==> src/rtl/mem_copy_pkg.sv <==
// ---------------------------------------------------------------------------
// mem_copy_pkg
// Shared definitions for the word-granular memory copy engine:
//   copyState_t     - FSM state encoding (IDLE, READ, WRITE, DONE)
//   WORD_BYTES      - byte stride between consecutive words
//   DEFAULT_ADDR_W  - default byte-address width (32 words of 4 bytes)
//   DEFAULT_DATA_W  - default memory word width
// ---------------------------------------------------------------------------
package mem_copy_pkg;

    localparam int WORD_BYTES     = 4;
    localparam int DEFAULT_ADDR_W = 7;
    localparam int DEFAULT_DATA_W = 32;

    typedef enum logic [1:0] {
        IDLE  = 2'd0,
        READ  = 2'd1,
        WRITE = 2'd2,
        DONE  = 2'd3
    } copyState_t;

endpackage

==> src/rtl/mem_copy_engine.sv <==
// ---------------------------------------------------------------------------
// mem_copy_engine
// Copies `length` 32-bit words from src_addr to dst_addr in a single-port
// memory, strictly forward, alternating one READ and one WRITE cycle per word.
//
// Ports:
//   clock, reset        - rising-edge clock, asynchronous active-high reset
//   start               - one-cycle copy request, honoured only in IDLE
//   src_addr, dst_addr  - word-aligned byte start addresses
//   length              - number of words to copy (0..32)
//   busy                - high in READ and WRITE
//   done                - one-cycle completion pulse
//   err                 - sticky misalignment flag, cleared by the next start
//   WriteEnable         - memory write strobe
//   address             - memory byte address (zero when not copying)
//   WriteData           - memory write data (zero when not writing)
//   MemData             - combinational read data for `address`
//   checksum            - (MEM_COPY_CHECKSUM_EN only) wrap-around sum of the
//                         words written by the last copy
//
// Configuration macro: MEM_COPY_CHECKSUM_EN
// ---------------------------------------------------------------------------
module mem_copy_engine
    import mem_copy_pkg::*;
#(
    parameter int ADDR_W = DEFAULT_ADDR_W,
    parameter int DATA_W = DEFAULT_DATA_W
) (
    input  logic              clock,
    input  logic              reset,
    input  logic              start,
    input  logic [ADDR_W-1:0] src_addr,
    input  logic [ADDR_W-1:0] dst_addr,
    input  logic [5:0]        length,
    output logic              busy,
    output logic              done,
    output logic              err,
    output logic              WriteEnable,
    output logic [ADDR_W-1:0] address,
    output logic [DATA_W-1:0] WriteData,
    input  logic [DATA_W-1:0] MemData
`ifdef MEM_COPY_CHECKSUM_EN
    ,
    output logic [DATA_W-1:0] checksum
`endif
);

    localparam logic [ADDR_W-1:0] ptrStep = ADDR_W'(WORD_BYTES);

    copyState_t        state;
    copyState_t        nextState;
    logic [ADDR_W-1:0] srcPtr;
    logic [ADDR_W-1:0] dstPtr;
    logic [5:0]        count;
    logic [DATA_W-1:0] dataBuf;
    logic              misaligned;

    assign misaligned = (src_addr[1:0] != 2'b00) || (dst_addr[1:0] != 2'b00);

    // State register.
    // NOTE: sequential state uses non-blocking assignments so every register
    // in the design samples pre-edge values, independent of block ordering.
    always_ff @(posedge clock or posedge reset) begin
        if (reset) begin
            state <= IDLE;
        end else begin
            state <= nextState;
        end
    end

    // Next-state and Moore outputs; the memory bus is driven only while busy.
    always_comb begin
        // NOTE: every output gets a default before the case so no path
        // leaves one unassigned, which would otherwise infer a latch.
        nextState   = state;
        busy        = 1'b0;
        done        = 1'b0;
        WriteEnable = 1'b0;
        address     = '0;
        WriteData   = '0;

        case (state)
            IDLE: begin
                if (start) begin
                    // Misaligned or empty requests finish without touching memory.
                    if (misaligned || (length == 6'd0)) begin
                        nextState = DONE;
                    end else begin
                        nextState = READ;
                    end
                end
            end
            READ: begin
                busy      = 1'b1;
                address   = srcPtr;
                nextState = WRITE;
            end
            WRITE: begin
                busy        = 1'b1;
                WriteEnable = 1'b1;
                address     = dstPtr;
                WriteData   = dataBuf;
                // count still holds the pre-decrement value here.
                nextState   = (count == 6'd1) ? DONE : READ;
            end
            DONE: begin
                done      = 1'b1;
                nextState = IDLE;
            end
            default: begin
                nextState = IDLE;
            end
        endcase
    end

    // Datapath: pointers wrap naturally at ADDR_W bits.
    always_ff @(posedge clock or posedge reset) begin
        if (reset) begin
            srcPtr   <= '0;
            dstPtr   <= '0;
            count    <= '0;
            dataBuf  <= '0;
            err      <= 1'b0;
`ifdef MEM_COPY_CHECKSUM_EN
            checksum <= '0;
`endif
        end else begin
            case (state)
                IDLE: begin
                    if (start) begin
                        srcPtr   <= src_addr;
                        dstPtr   <= dst_addr;
                        count    <= length;
                        err      <= misaligned;
`ifdef MEM_COPY_CHECKSUM_EN
                        checksum <= '0;
`endif
                    end
                end
                READ: begin
                    dataBuf <= MemData;
                end
                WRITE: begin
                    srcPtr   <= srcPtr + ptrStep;
                    dstPtr   <= dstPtr + ptrStep;
                    count    <= count - 6'd1;
`ifdef MEM_COPY_CHECKSUM_EN
                    checksum <= checksum + dataBuf;
`endif
                end
                default: begin
                end
            endcase
        end
    end

endmodule

==> config.mk <==
export PLATFORM = ihp-sg13g2
export DESIGN_NAME = mem_copy_engine
export DESIGN_NICKNAME = d
export VERILOG_FILES = /design/src/rtl/mem_copy_pkg.sv /design/src/rtl/mem_copy_engine.sv
export SDC_FILE = /design/constraint.sdc
export NUM_CORES = 1
export LEC_CHECK = 0
export BUFFER_PORTS_ARGS = -buffer_cell sg13g2_buf_2
export CAP_MARGIN = 20
export CORE_ASPECT_RATIO = 1.5
export CORE_MARGIN = 24
export CORE_UTILIZATION = 45
export CTS_CLUSTER_SIZE = 6
export DETAILED_ROUTE_END_ITERATION = 12
export GPL_TIMING_DRIVEN = 0
export HOLD_SLACK_MARGIN = 0.06
export PLACE_DENSITY = 0.75
export SLEW_MARGIN = 15
export SYNTH_ARGS = -nofsm -noshare
export SYNTH_HDL_FRONTEND = slang
export SYNTH_SLANG_ARGS = --single-unit
==> constraint.sdc <==
create_clock -name clock -period 1.5 [get_ports clock]
set_input_delay 0.3 -clock clock [delete_from_list [all_inputs] [get_ports clock]]
set_output_delay 0.3 -clock clock [all_outputs]
set_load 0.01 [all_outputs]
==> impl.org, run 1 <==
** Cells and area
- Ant diodes :: 0
- Once layout is complete, the utilization of the core stands at around 59%.
- After the last flow step, the layout net total stands at 480.
- Relative area change from synthesis to final layout :: 26.1%
- Cells with a size suffix above 1 make up 31.6% of the layout.

** Worst hold path
- End point of the worst hold path :: dataBuf[9]
- The path class of the tightest hold or removal check is in -> reg.
- Number of cells traversed by the worst hold path :: 2
- In this run the most critical hold path is launched from MemData[9].

** Timing
- Final-report hold violation count :: 0
- Setup repair after global routing left no endpoint under its margin.
- Peak clock frequency supported by timing :: 0.707 GHz
- For the pin with the worst max-slew slack, the measured transition is between 200 and 300 ps.
- The clock arrives with approximately 6.9 ps of skew.
- After layout, the minimum clock period comes to 1410 ps.
- Final setup vio count :: 0
- Rel. slew slack :: 89.0%
- Max Slew Vio Count :: 0
- The number of max-fanout violations in the final report is 0.
- Final clock period utilization by the worst path :: between 90% and 100%
- Final worst slack :: 86.5 ps

** Logic synthesis
- After synthesis, the cell types taking the most area are sg13g2_dfrbpq_1 (51%), sg13g2_mux2_1 (12%), sg13g2_and2_1 (6.0%).
- Among all flip-flop cells after synthesis, the most frequent one is sg13g2_dfrbpq_1.
- Yosys warning total :: 1
- In this run the cell area of the synthesized design comes to roughly 0.0053 mm^2.
- Counting every instance in the synthesized netlist gives roughly 280.
- Share of Yosys cell area claimed by the top area cell type :: roughly 51%
- The largest total area in the synthesized netlist belongs to sg13g2_dfrbpq_1.
- Post-synthesis average cell area :: about 19 um^2
- In this run, synthesis produced a sequential element count of between 50 and 60.
- In the synthesized netlist, the cells that appear most often are sg13g2_dfrbpq_1 (55), sg13g2_mux2_1 (36), sg13g2_and2_1 (35), sg13g2_o21ai_1 (20).
- The number of nets in the synthesized netlist is about 340.
- Synthesis instantiated 28 different standard cells from the library.
- Dominant cell by count in the synthesized netlist :: sg13g2_dfrbpq_1
- Portion of the post-synthesis area used by sequential elements :: between 50% and 60%

** Clocking
- Clock tree root buffer cell :: sg13g2_buf_4
- Maximum level of the CTS H-tree :: 3
- Counting every sink on the clock net gives 55.
- Clock input transition at the sequential cells of the worst setup and hold paths :: 50 ps
- TritonCTS built the clock tree.
- Clock latency on the worst-skew pair, taken at its later pin, is approximately 230 ps.
- Number of clock buffers inserted by TritonCTS :: 9
- No sink is reached through more buffers than the 2 on the longest clock path.

** Floorplanning
- Floorplan core area :: around 0.011 mm^2
- During tapcell insertion the tool placed 0 well taps.
- For this configuration, the core starts out at a cell density of between 40% and 50%.
- Count of pins on the block boundary :: between 90 and 100
- From bottom edge to top edge, the die measures between 150 and 200 um.
- The die covers 0.0246 mm^2.
- From left edge to right edge, the die measures about 140 um.
- The floorplan has 34 rows.

** Detailed routing
- Detail-routed net length per standard cell :: 29.6 um
- Number of vias per cell :: approximately 6.1
- First DRT Iteration DRCs :: between 150 and 200
- Remaining number of nets flagged by the antenna check after routing :: 0
- Number of iterations in the first detailed-routing pass :: 4
- In the routed design, unresolved DRC markers number 0.
- Wire length reported by the detailed router :: ~13,000 um
- Vias :: between 2,000 and 3,000

** Placed design
- Number of I/O port buffers :: slightly below 100
- Gpl congestion :: about 0.53
- The HPWL after detailed placement is between 10,000 and 15,000 um.
- Placement Setup Slack :: -229 ps

** Power
- Net switching is between 20 and 30% of the power.
- Share of total power in combinational logic :: 33.0%
- The analysis attributes to cell leakage a power of between 300 and 400 nW.
- Total design power :: ~5.6 mW
- Power Dens Cells :: roughly 850 mW/mm^2
- Registers are responsible for roughly 58% of the overall power.
- Power share of the clock group :: a little under a tenth
- In this run the power spent charging and discharging nets is around 1.4 mW.
- The internal portion of the total power is ~4.2 mW.
- Across the VDD grid, the largest voltage drop is 21,400 uV.

** GRT
- After global routing, the most crowded layer is Metal2.
- Combined global-route utilization of all metal layers :: 6.82%
- First-pass GRT wire length :: around 19,000 um
- Global route total overflow :: 0
- Global-route Metal4 utilization :: 0%
- Global routing used 10.4% of the available Metal3 tracks.
- Pin count of the biggest net entering global routing :: 9
- The number of global-route vias before repair is between 2,000 and 3,000.
- Metal2 GRT Util :: between 15 and 20%
- Initial antenna violation count :: 0

** Worst setup path
- Crit-path max cell delay :: roughly 200 ps
- Required @ worst endpoint :: 1200 ps
- Endpoint of the worst-slack reg-to-reg timing path :: dataBuf[2]
- In this run the worst path has a maximum fanout of 7.
- Critical setup path kind :: reg -> out
- The startpoint identified for the worst register-to-register timing path is state[0].
- STA classifies the critical path endpoint as an output pin.
- STA puts the critical path data arrival time at ~1100 ps.
- The critical path contains buffers and inverters numbering 6 combined.
- On the critical path the largest part of the delay comes from buffers and inverters.
- Standard cell with the maximum stage delay on the critical path :: sg13g2_dfrbpq_1
- Counting stages on the worst path, the most repeated cell is sg13g2_buf_8.
- The worst setup path is launched from a register.
- Register-to-Register Path Depth :: 7
- For flop-to-flop paths, the worst setup slack is around 200 ps.
- Walking the worst path, the cells encountered are buf_8 -> nor2b_2 -> buf_8 -> buf_16 -> buf_1 -> a22oi_1 -> inv_1 -> buf_2.

** Run status
- The run finished with clean final reports.

** Job
- The tool flagged a number of max-cap violations equal to 0.
[state kept, by name, indices dropped and copies added, names as in the netlist]
register / flops
dataBuf: 32
err: 1
dstPtr: 7
count: 6
state: 2
srcPtr: 7
[stage by stage]
step | hold WS [ps] | setup TNS, ps | cells | cell area (um^2)
after CTS | 241 | 0 | 420 | 6590
final | 260 | 0 | 424 | 6630
after floorplan | 282 | 0 | 283 | 5260
after detailed placement | 308 | -2360 | 408 | 6340
after global placement | 292 | -21190 | 380 | 6140
after global routing | 229 | 0 | 424 | 6630
[worst register-to-register path: stages, from the launching register on]
cell and delay [ps]:
sg13g2_dfrbpq_2 220, sg13g2_buf_8 100, sg13g2_inv_2 50, sg13g2_nor2_2 90, sg13g2_buf_1 180, sg13g2_buf_8 120, sg13g2_buf_1 210, sg13g2_mux2_1 220
[cells by family after synthesis]
group	after synthesis	synth area share, %
xor+xnor	1	0.276
buf+inv	35	7.63
mux	36	12.4
flops	55	51.3
compound gates	53	10.3
simple gates	103	18.1
[layer usage]
metal | wire length, um | share of wire, % | vias to the layer above
Metal1 | - | - | 1317
Metal2 | 6480 | 52 | 1165
Metal3 | 5530 | 44 | 86
Metal4 | 553 | 4.4 | 0
Metal5 | 0 | 0 | -
[worst max path at each step]
| stage | start | endpoint | slack (ps) | cells after the start |
|---|---|---|---|---|
| floorplan | reset | count[0] | 30 | 1 |
| global placement | reset | srcPtr[2] | -400 | 2 |
| detailed placement | state[0] | WriteData[24] | -230 | 9 |
| CTS | state[0] | address[4] | 5 | 8 |
| global route | state[1] | WriteData[7] | 4 | 7 |
| finish | state[1] | address[6] | 90 | 8 |
[timing repair]
action                     in CTS  in global routing
gates resized for setup        17                  6
hold buffers                    0                  0
setup buffers                   3                  6
pin swaps                       1                  0
setup endpoints to repair      39                 33
[placed cells by master (no fill, tap or decap), drive strengths merged]
cell,n
a21o,3
and3,1
dfrbpq,55
nor2,8
nand2b,9
nand4,4
mux2,36
and2,35
nand2,7
buf,160
nand3b,3
nor2b,7
o21ai,20
nand3,7
nor4,4
nor3,13
or2,5
xnor2,1
a22oi,10
a221oi,6
a21oi,14
inv,16
[layout make-up]
class	count	area, um^2
Fill cell	615	4660
Timing Repair Buffer	134	1290
Clock inverter	1	5.44
Clock buffer	9	131
Sequential cell	55	2700
Multi-Input combinational cell	193	2160
Buffer	17	261
Inverter	15	83.5
[power by group through the flow]
stage          sequential (mW)  combinational (mW)  clock [mW]
2_1_floorplan             3.17                1.29           0
3_3_place_gp              3.25                1.68           0
3_5_place_dp              3.27                1.81           0
4_1_cts                   3.24                1.87       0.537
5_1_grt                   3.31                2.03       0.578
6_report                  3.25                1.86       0.522
Power figures use the tool's default switching activity.
==> run 2, diff against run 1 <==
Settings changed: CAP_MARGIN 20 to 5, CORE_UTILIZATION 45 to 30, PLACE_DENSITY 0.75 to unset.
==> run 2 against run 1 <==
  * Utilization down 19 points
  * Critical path depth up 2
  * Design area up 3.0%
  * Clock skew down 3.4 ps
==> impl.org, run 2 (same netlist as run 1, synthesis figures left out) <==
** Floorplanning
- The initial utilization of the core area, before any placement, comes to a little under a third.
- Well Taps :: 0
- Floorplan core area :: around 0.017 mm^2
- The die is roughly 210 um tall.
- Num rows :: 42
- Die width :: approximately 160 um
- Count of pins on the block boundary :: 98
- The floorplan step defined a die boundary enclosing roughly 0.033 mm^2.

** Worst setup path
- FF-to-FF setup slack :: 160 ps
- Tracing the worst setup path back leads to its startpoint at state[0].
- The worst setup path is of the reg -> out kind.
- RR Startpoint :: state[0]
- The endpoint identified for the worst register-to-register timing path is dstPtr[5].
- The worst setup path is captured at an output pin.
- The worst register-to-register path has a depth of 14.
- STA puts the critical path data arrival time at roughly 1100 ps.
- STA puts the critical path data required time at between 1000 and 1500 ps.
- In this run the worst path has a maximum fanout of 8.
- Worst Setup Start Kind :: register
- Critical path endpoint :: WriteData[25]

** Cells and area
- Relative area change from synthesis to final layout :: 29.9%
- Register name with the most flops :: dataBuf
- The largest registers in the layout are dataBuf x32, dstPtr x7, srcPtr x7.
- The register with the most flip-flops in the layout has 32 of them.
- Fraction of final layout cells sized beyond drive strength 1 :: 32.0%
- Final instance area :: roughly 0.0068 mm^2
- In the final design database the tool counted about 480 nets.
- Ant diodes :: 0
- Measured on the finished design, the core utilization comes to approximately 40%.
- In the layout the commonest cells are sg13g2_buf_2 (104), sg13g2_dfrbpq_1 (54), sg13g2_mux2_1 (36).
- Leaving out fill and tap cells, the most frequent cell in the layout is sg13g2_buf_2.

** Placed design
- Prior to clock tree synthesis, the placed netlist has a worst setup slack of -277 ps.
- Number of I/O port buffers :: between 90 and 100
- Final HPWL DP :: between 10,000 and 15,000 um
- The congestion estimate from routability-driven global placement came to ~0.57.
- Total placed instance area :: 0.00633 mm^2

** GRT
- Metal2 is the most crowded layer.
- Pin count of the biggest net entering global routing :: 9
- Number of global-route vias before repair :: 2,677
- The initial antenna violation count came to 0.
- For this run, global-route usage on Metal3 was measured as 8.19%.
- Metal2 GRT Util :: between 10% and 20%
- After global routing the overflow that remains totals 0.
- For this run, global-route usage on Metal4 was measured as 0%.
- First-pass GRT wire length :: between 20,000 and 25,000 um
- Global routing consumed, over all layers together, 5.69% of the routing resources.

** Job
- Max-cap violations in this run came to 0.

** Power
- VDD sags by at most about 5500 uV.
- Static Leakage :: 694 nW
- For this design the ratio of total power to cell area is 874 mW/mm^2.

** Timing
- Measured against its own limit, the worst slew margin works out to between 80% and 90%.
- For the pin with the worst max-slew slack, the measured transition is about 300 ps.
- Subtracting the final worst setup slack from the clock period gives roughly 1400 ps.
- Setup TNS :: 0 ps
- RSZ-0062 raised after global routing :: false
- The number of max-fanout violations in the final report is 0.
- Setup slack closes at between 70 and 80 ps.
- The total count of hold-check failures in the final report was 0.
- Clk_skew :: 3.47 ps
- Final clock period utilization by the worst path :: between 90 and 100%
- Setup violations remaining at the end of the flow were counted as 0.
- The number of slew-limit violations in the final report came to 0.
- Peak clock frequency supported by timing :: 0.700 GHz

** Detailed routing
- For this run, design rule violations remaining after detail routing come to 0.
- Vias :: around 2,600
- The detail route stage leaves a number of antenna-violating nets equal to 0.
- Number of vias per cell :: between 5 and 6
- Wires add up to roughly 14,000 um.
- First DRT Iteration DRCs :: 142
- Number of iterations in the first detailed-routing pass :: 4
- Dividing the detail-routed wire length by the instance count gives roughly 32 um.

** Clocking
- TritonCTS built the clock tree.
- Clock latency on the worst-skew pair, taken at its later pin, is approximately 180 ps.
- Number of clock buffers inserted by TritonCTS :: 9
- The clock net in this run drives a total of 55 sinks.
- The H-tree was split into 3 levels.
- The tree is rooted in a sg13g2_buf_8.
- Clock-pin slew was measured on the worst setup and hold paths at around 30 ps.
- CTS max path bufs :: 2

** Run status
- The flow ran to the end, and the final reports show no timing, DRC or antenna violations.

** Worst hold path
- Type of the most critical hold path :: in -> reg
-- run 2: worst max-delay path, stage by stage (launching register included) --
cell and delay, ps:
sg13g2_dfrbpq_2 190, sg13g2_buf_8 80, sg13g2_buf_16 80, sg13g2_nor2b_2 70, sg13g2_buf_8 90, sg13g2_buf_16 70, sg13g2_buf_16 70, sg13g2_buf_8 70
sg13g2_buf_16 70, sg13g2_and2_1 80, sg13g2_buf_2 90
-- run 2: through the flow --
stage / power [mW] / cells / hold slack (ps)
after floorplan: 4.46 / 283 / 282
after global placement: 4.96 / 380 / 293
after detailed placement: 5.11 / 407 / 301
after CTS: 5.97 / 430 / 293
after global routing: 6.30 / 428 / 288
final: 5.97 / 428 / 304
-- run 2: layer usage --
layer | part of all wire (%) | vias up | wire (um)
Metal5 | 0 | - | 0
Metal4 | 3.7 | 0 | 498
Metal3 | 42 | 55 | 5690
Metal2 | 54 | 1167 | 7370
Metal1 | - | 1333 | -
-- run 2: timing repair --
item / in CTS / in global routing
pin swaps: 1 / 3
setup buffers: 14 / 1
setup endpoints to repair: 37 / 32
hold buffers: 0 / 0
gates resized for setup: 14 / 11
-- run 2: layout make-up --
class                   count  area, um^2
plain buffers              20         345
clock buffers               9         212
clock inverters             1        5.44
fillers                  1065       10300
inverters                  15        83.5
multi-input cells         193        2160
flip-flops and latches     55        2700
repair buffers            135        1320
-- run 2: power breakdown --
group          switching, mW  internal [mW]  total (mW)
Sequential             0.308           2.94        3.25
Combinational          0.843           1.07        1.91
Clock                  0.362          0.444       0.807
Total                   1.51           4.45        5.97
-- run 2: worst min path at each step --
stage                     start          end  slack [ps]  depth (start not counted)
detailed placement          err          err         300                          2
global placement            err          err         290                          2
finish              MemData[28]  dataBuf[28]         300                          2
global route        MemData[25]  dataBuf[25]         290                          2
CTS                 MemData[28]  dataBuf[28]         290                          2
floorplan              count[4]     count[4]         280                          2
==> run 3, diff against run 2 <==
Settings changed: ABC_AREA set to 1, GPL_ROUTABILITY_DRIVEN set to 0, PLACE_DENSITY set to 0.53.
==> run 3 against run 2 <==
  * Clock-buffer cell count unchanged
  * Routed wire length shrank 7.9%
  * Utilization is 0.31 points lower
  * Critical path depth fell by 1
  * Flip-flop and latch count unchanged
  * Die area decreased by 2.1%
==> impl.org, run 3 <==
** Timing
- Peak clock frequency supported by timing :: 0.707 GHz
- Final clock period utilization by the worst path :: 94.3%
- Rel. slew slack :: a little under nine tenths
- Setup violations remaining at the end of the flow were counted as 0.
- The number of max-fanout violations in the final report is 0.
- The total count of hold-check failures in the final report was 0.
- Subtracting the final worst setup slack from the clock period gives 1410 ps.
- Max Slew Vio Count :: 0
- Setup slack on the critical path of the routed design comes to ~86 ps.
- At the pin with the least slew margin, the transition time is 354 ps.
- The clock arrives with 3.03 ps of skew.
- Hold is met by between 200 and 300 ps.

** Worst hold path
- Type of the most critical hold path :: in -> reg

** Clocking
- CTS max path bufs :: 2
- In this run, post-CTS hold repair placed 0 buffers.
- Num Clock Sinks :: 55
- Number of clock buffers inserted by TritonCTS :: 9
- Clock network latency to the later pin of the worst-skew pair :: approximately 180 ps
- Clock tree root buffer cell :: sg13g2_buf_8
- Maximum level of the CTS H-tree :: 3
- Clock input transition at the sequential cells of the worst setup and hold paths :: ~30 ps
- TritonCTS built the clock tree.

** GRT
- Number of global-route vias before repair :: about 2,600
- Entering global routing, the biggest net connects 9 pins.
- The initial antenna violation count is 0.
- For this run, the total global-route usage over all layers was measured as about 5.4%.
- Summed over all layers, the global routing overflow is 0.
- The first global-routing pass estimated approximately 19,000 um of wire.

** Worst setup path
- Worst Setup Start Kind :: register
- In this design, the stage delay of the slowest critical-path cell is between 150 and 200 ps.
- Required @ worst endpoint :: 1200 ps
- In this design, the critical path's most frequently occurring cell is sg13g2_buf_8.
- Arrival time at the worst endpoint :: roughly 1100 ps
- Kind of end point of the critical path :: output pin
- The worst setup path is of the reg -> out kind.
- Standard cell with the maximum stage delay on the critical path :: sg13g2_dfrbpq_2
- In this run the register-to-register setup slack is around 240 ps.
- Critical path cell sequence :: buf_8 -> buf_8 -> nor2_2 -> buf_8 -> buf_8 -> buf_8 -> nand2_2 -> o21ai_1 -> buf_2
- Biggest fanout along the worst timing path :: 8

** Job
- The tool flagged a number of max-cap violations equal to 0.

** Cells and area
- Final instance count without filler cells :: 452
- The library cell used most frequently in the layout, excluding fill and tap cells, is sg13g2_buf_2.
- Ant diodes :: 0
- From synthesis to final layout, the design area changed by 27.1%.
- Most used cells in the layout excluding fill and tap cells :: sg13g2_buf_2 (102), sg13g2_dfrbpq_1 (54), sg13g2_nand2_1 (40)
- At the end of the flow the core is filled with cells to approximately two fifths.
- Register name with the most flops :: dataBuf
- The largest registers in the layout are dataBuf x32, dstPtr x7, srcPtr x7.
- Layout net count :: slightly above 500
- In the final layout, the share of cells above drive strength 1 is between 30 and 40%.
- Largest register FFs :: 32

** Detailed routing
- After detailed routing, the average wire length per cell comes to about 28 um.
- Wire length reported by the detailed router :: approximately 12,000 um
- After detailed routing, the number of vias per cell comes to approximately 5.3.
- The first detailed-routing pass ran for 4 iterations.
- Remaining number of nets flagged by the antenna check after routing :: 0
- In the routed design, unresolved DRC markers number 0.
- The routed layout has 2,391 vias.
- First DRT Iteration DRCs :: roughly 110

** Floorplanning
- The die is between 200 and 250 um tall.
- In this run the core area contains 41 standard-cell rows.
- Die width :: between 150 and 200 um
- The core region is roughly 0.016 mm^2.
- Pin placement for this block handled 98 I/O pins.
- Once the floorplan was initialized, standard cells occupied 31.1% of the core.
- Well Taps :: 0
- The die covers ~0.032 mm^2.

** Placed design
- Placement Setup Slack :: -307 ps
- Final HPWL DP :: 10,300 um
- Counting tap cells, the placed design contains a total of between 400 and 500 instances.
- The count of buffers added on input and output ports is 97.

** Run status
- The flow ran to the end, and the final reports show no timing, DRC or antenna violations.

** Logic synthesis
- The synthesized design spends more area on one cell type than any other, namely sg13g2_dfrbpq_1.
- The top cell type by area accounts for ~53% of the synthesized area.
- Portion of the post-synthesis area used by sequential elements :: about 53%
- The synthesized design contains 55 register bits.
- Instance count of the mapped netlist :: between 300 and 400
- Top_reg_cell synth :: sg13g2_dfrbpq_1
- The commonest cells after synthesis are sg13g2_dfrbpq_1 (55), sg13g2_nand2_1 (41), sg13g2_nor2_1 (39), sg13g2_inv_1 (38), sg13g2_o21ai_1 (32).
- Total standard cell area after synthesis :: ~0.0051 mm^2
- Post-synthesis net count :: ~370
- The netlist uses 28 different library cells.
- Largest cells by area after synthesis :: sg13g2_dfrbpq_1 (53%), sg13g2_mux2_1 (6.7%), sg13g2_nand2_1 (5.8%)
- Post-synthesis average cell area :: roughly 16 um^2
- Dominant cell by count in the synthesized netlist :: sg13g2_dfrbpq_1
- For this run, the number of Yosys warnings is 1.

** Power
- The worst-case IR drop observed on VDD is about 11,000 uV.
- Static Leakage :: ~660 nW
- The design draws 6.50 mW.
- Power spread over the standard cell area amounts to approximately 1000 mW/mm^2.
==> run 3: cell count changes in the layout (fill, tap and decap cells not counted), sizes merged, moves of 14 or more <==
cell and delta:
and2 -34, nor2b +14, mux2 -17, inv +26, nand2 +36, nor2 +32
==> run 3: timing repair <==
action,in CTS,in global routing
pin swaps,1,1
resized for setup,15,2
endpoints found under the setup margin,34,14
setup buffers,3,5
==> run 3: stage by stage <==
stage / setup TNS [ps] / cell area, um^2
floorplan: 0 / 5110
global placement: -26310 / 5990
detailed placement: -2070 / 6160
CTS: 0 / 6470
global route: -15.4 / 6490
finish: 0 / 6490
==> run 3: final timing paths <==
| kind | startpoint | end | depth (start not counted) |
|---|---|---|---|
| setup / recovery | state[1] | address[2] | 9 |
| hold / removal | MemData[22] | dataBuf[22] | 3 |
| setup reg to reg | state[1] | dataBuf[28] | 8 |
| hold reg to reg | dstPtr[5] | dstPtr[5] | 2 |
| max in group asynchronous | reset | dataBuf[4] | 5 |
| min in group asynchronous | reset | state[0] | 3 |
==> run 3: cell families after synthesis <==
| group | Yosys count | synth area share [%] |
|---|---|---|
| DFF | 55 | 52.8 |
| xor gates and xnor gates | 2 | 0.568 |
| AOI/OAI and AO/OA | 60 | 11.0 |
| buffers and inverters | 56 | 9.41 |
| muxes | 19 | 6.75 |
| and+or+nand+nor | 122 | 19.5 |
==> run 3: final cells by class <==
class	count	area, um^2
fill	1067	9950
inverter	41	240
buffer	14	218
timing repair buffer	129	1190
sequential	55	2700
clock buffer	9	212
clock inverter	1	5.44
multi-input combinational	203	1940
==> run 3: where the power goes <==
group          internal [mW]  switching, mW
combinational           1.26           1.26
sequential              2.97          0.208
clock                  0.444          0.349
total                   4.68           1.82
==> run 3: layer usage <==
metal   global-route usage (%)  wire length, um
Metal4                       0               32
Metal2                    13.8             6980
Metal3                    8.56             5480
Metal5                       0                0
==> run 3: worst max-delay path: cells and delay by family, from the launching register on <==
kind,cells,cell delay [ps]
flops,1,190
compound gates,1,60
buf+inv,6,540
simple gates,2,150
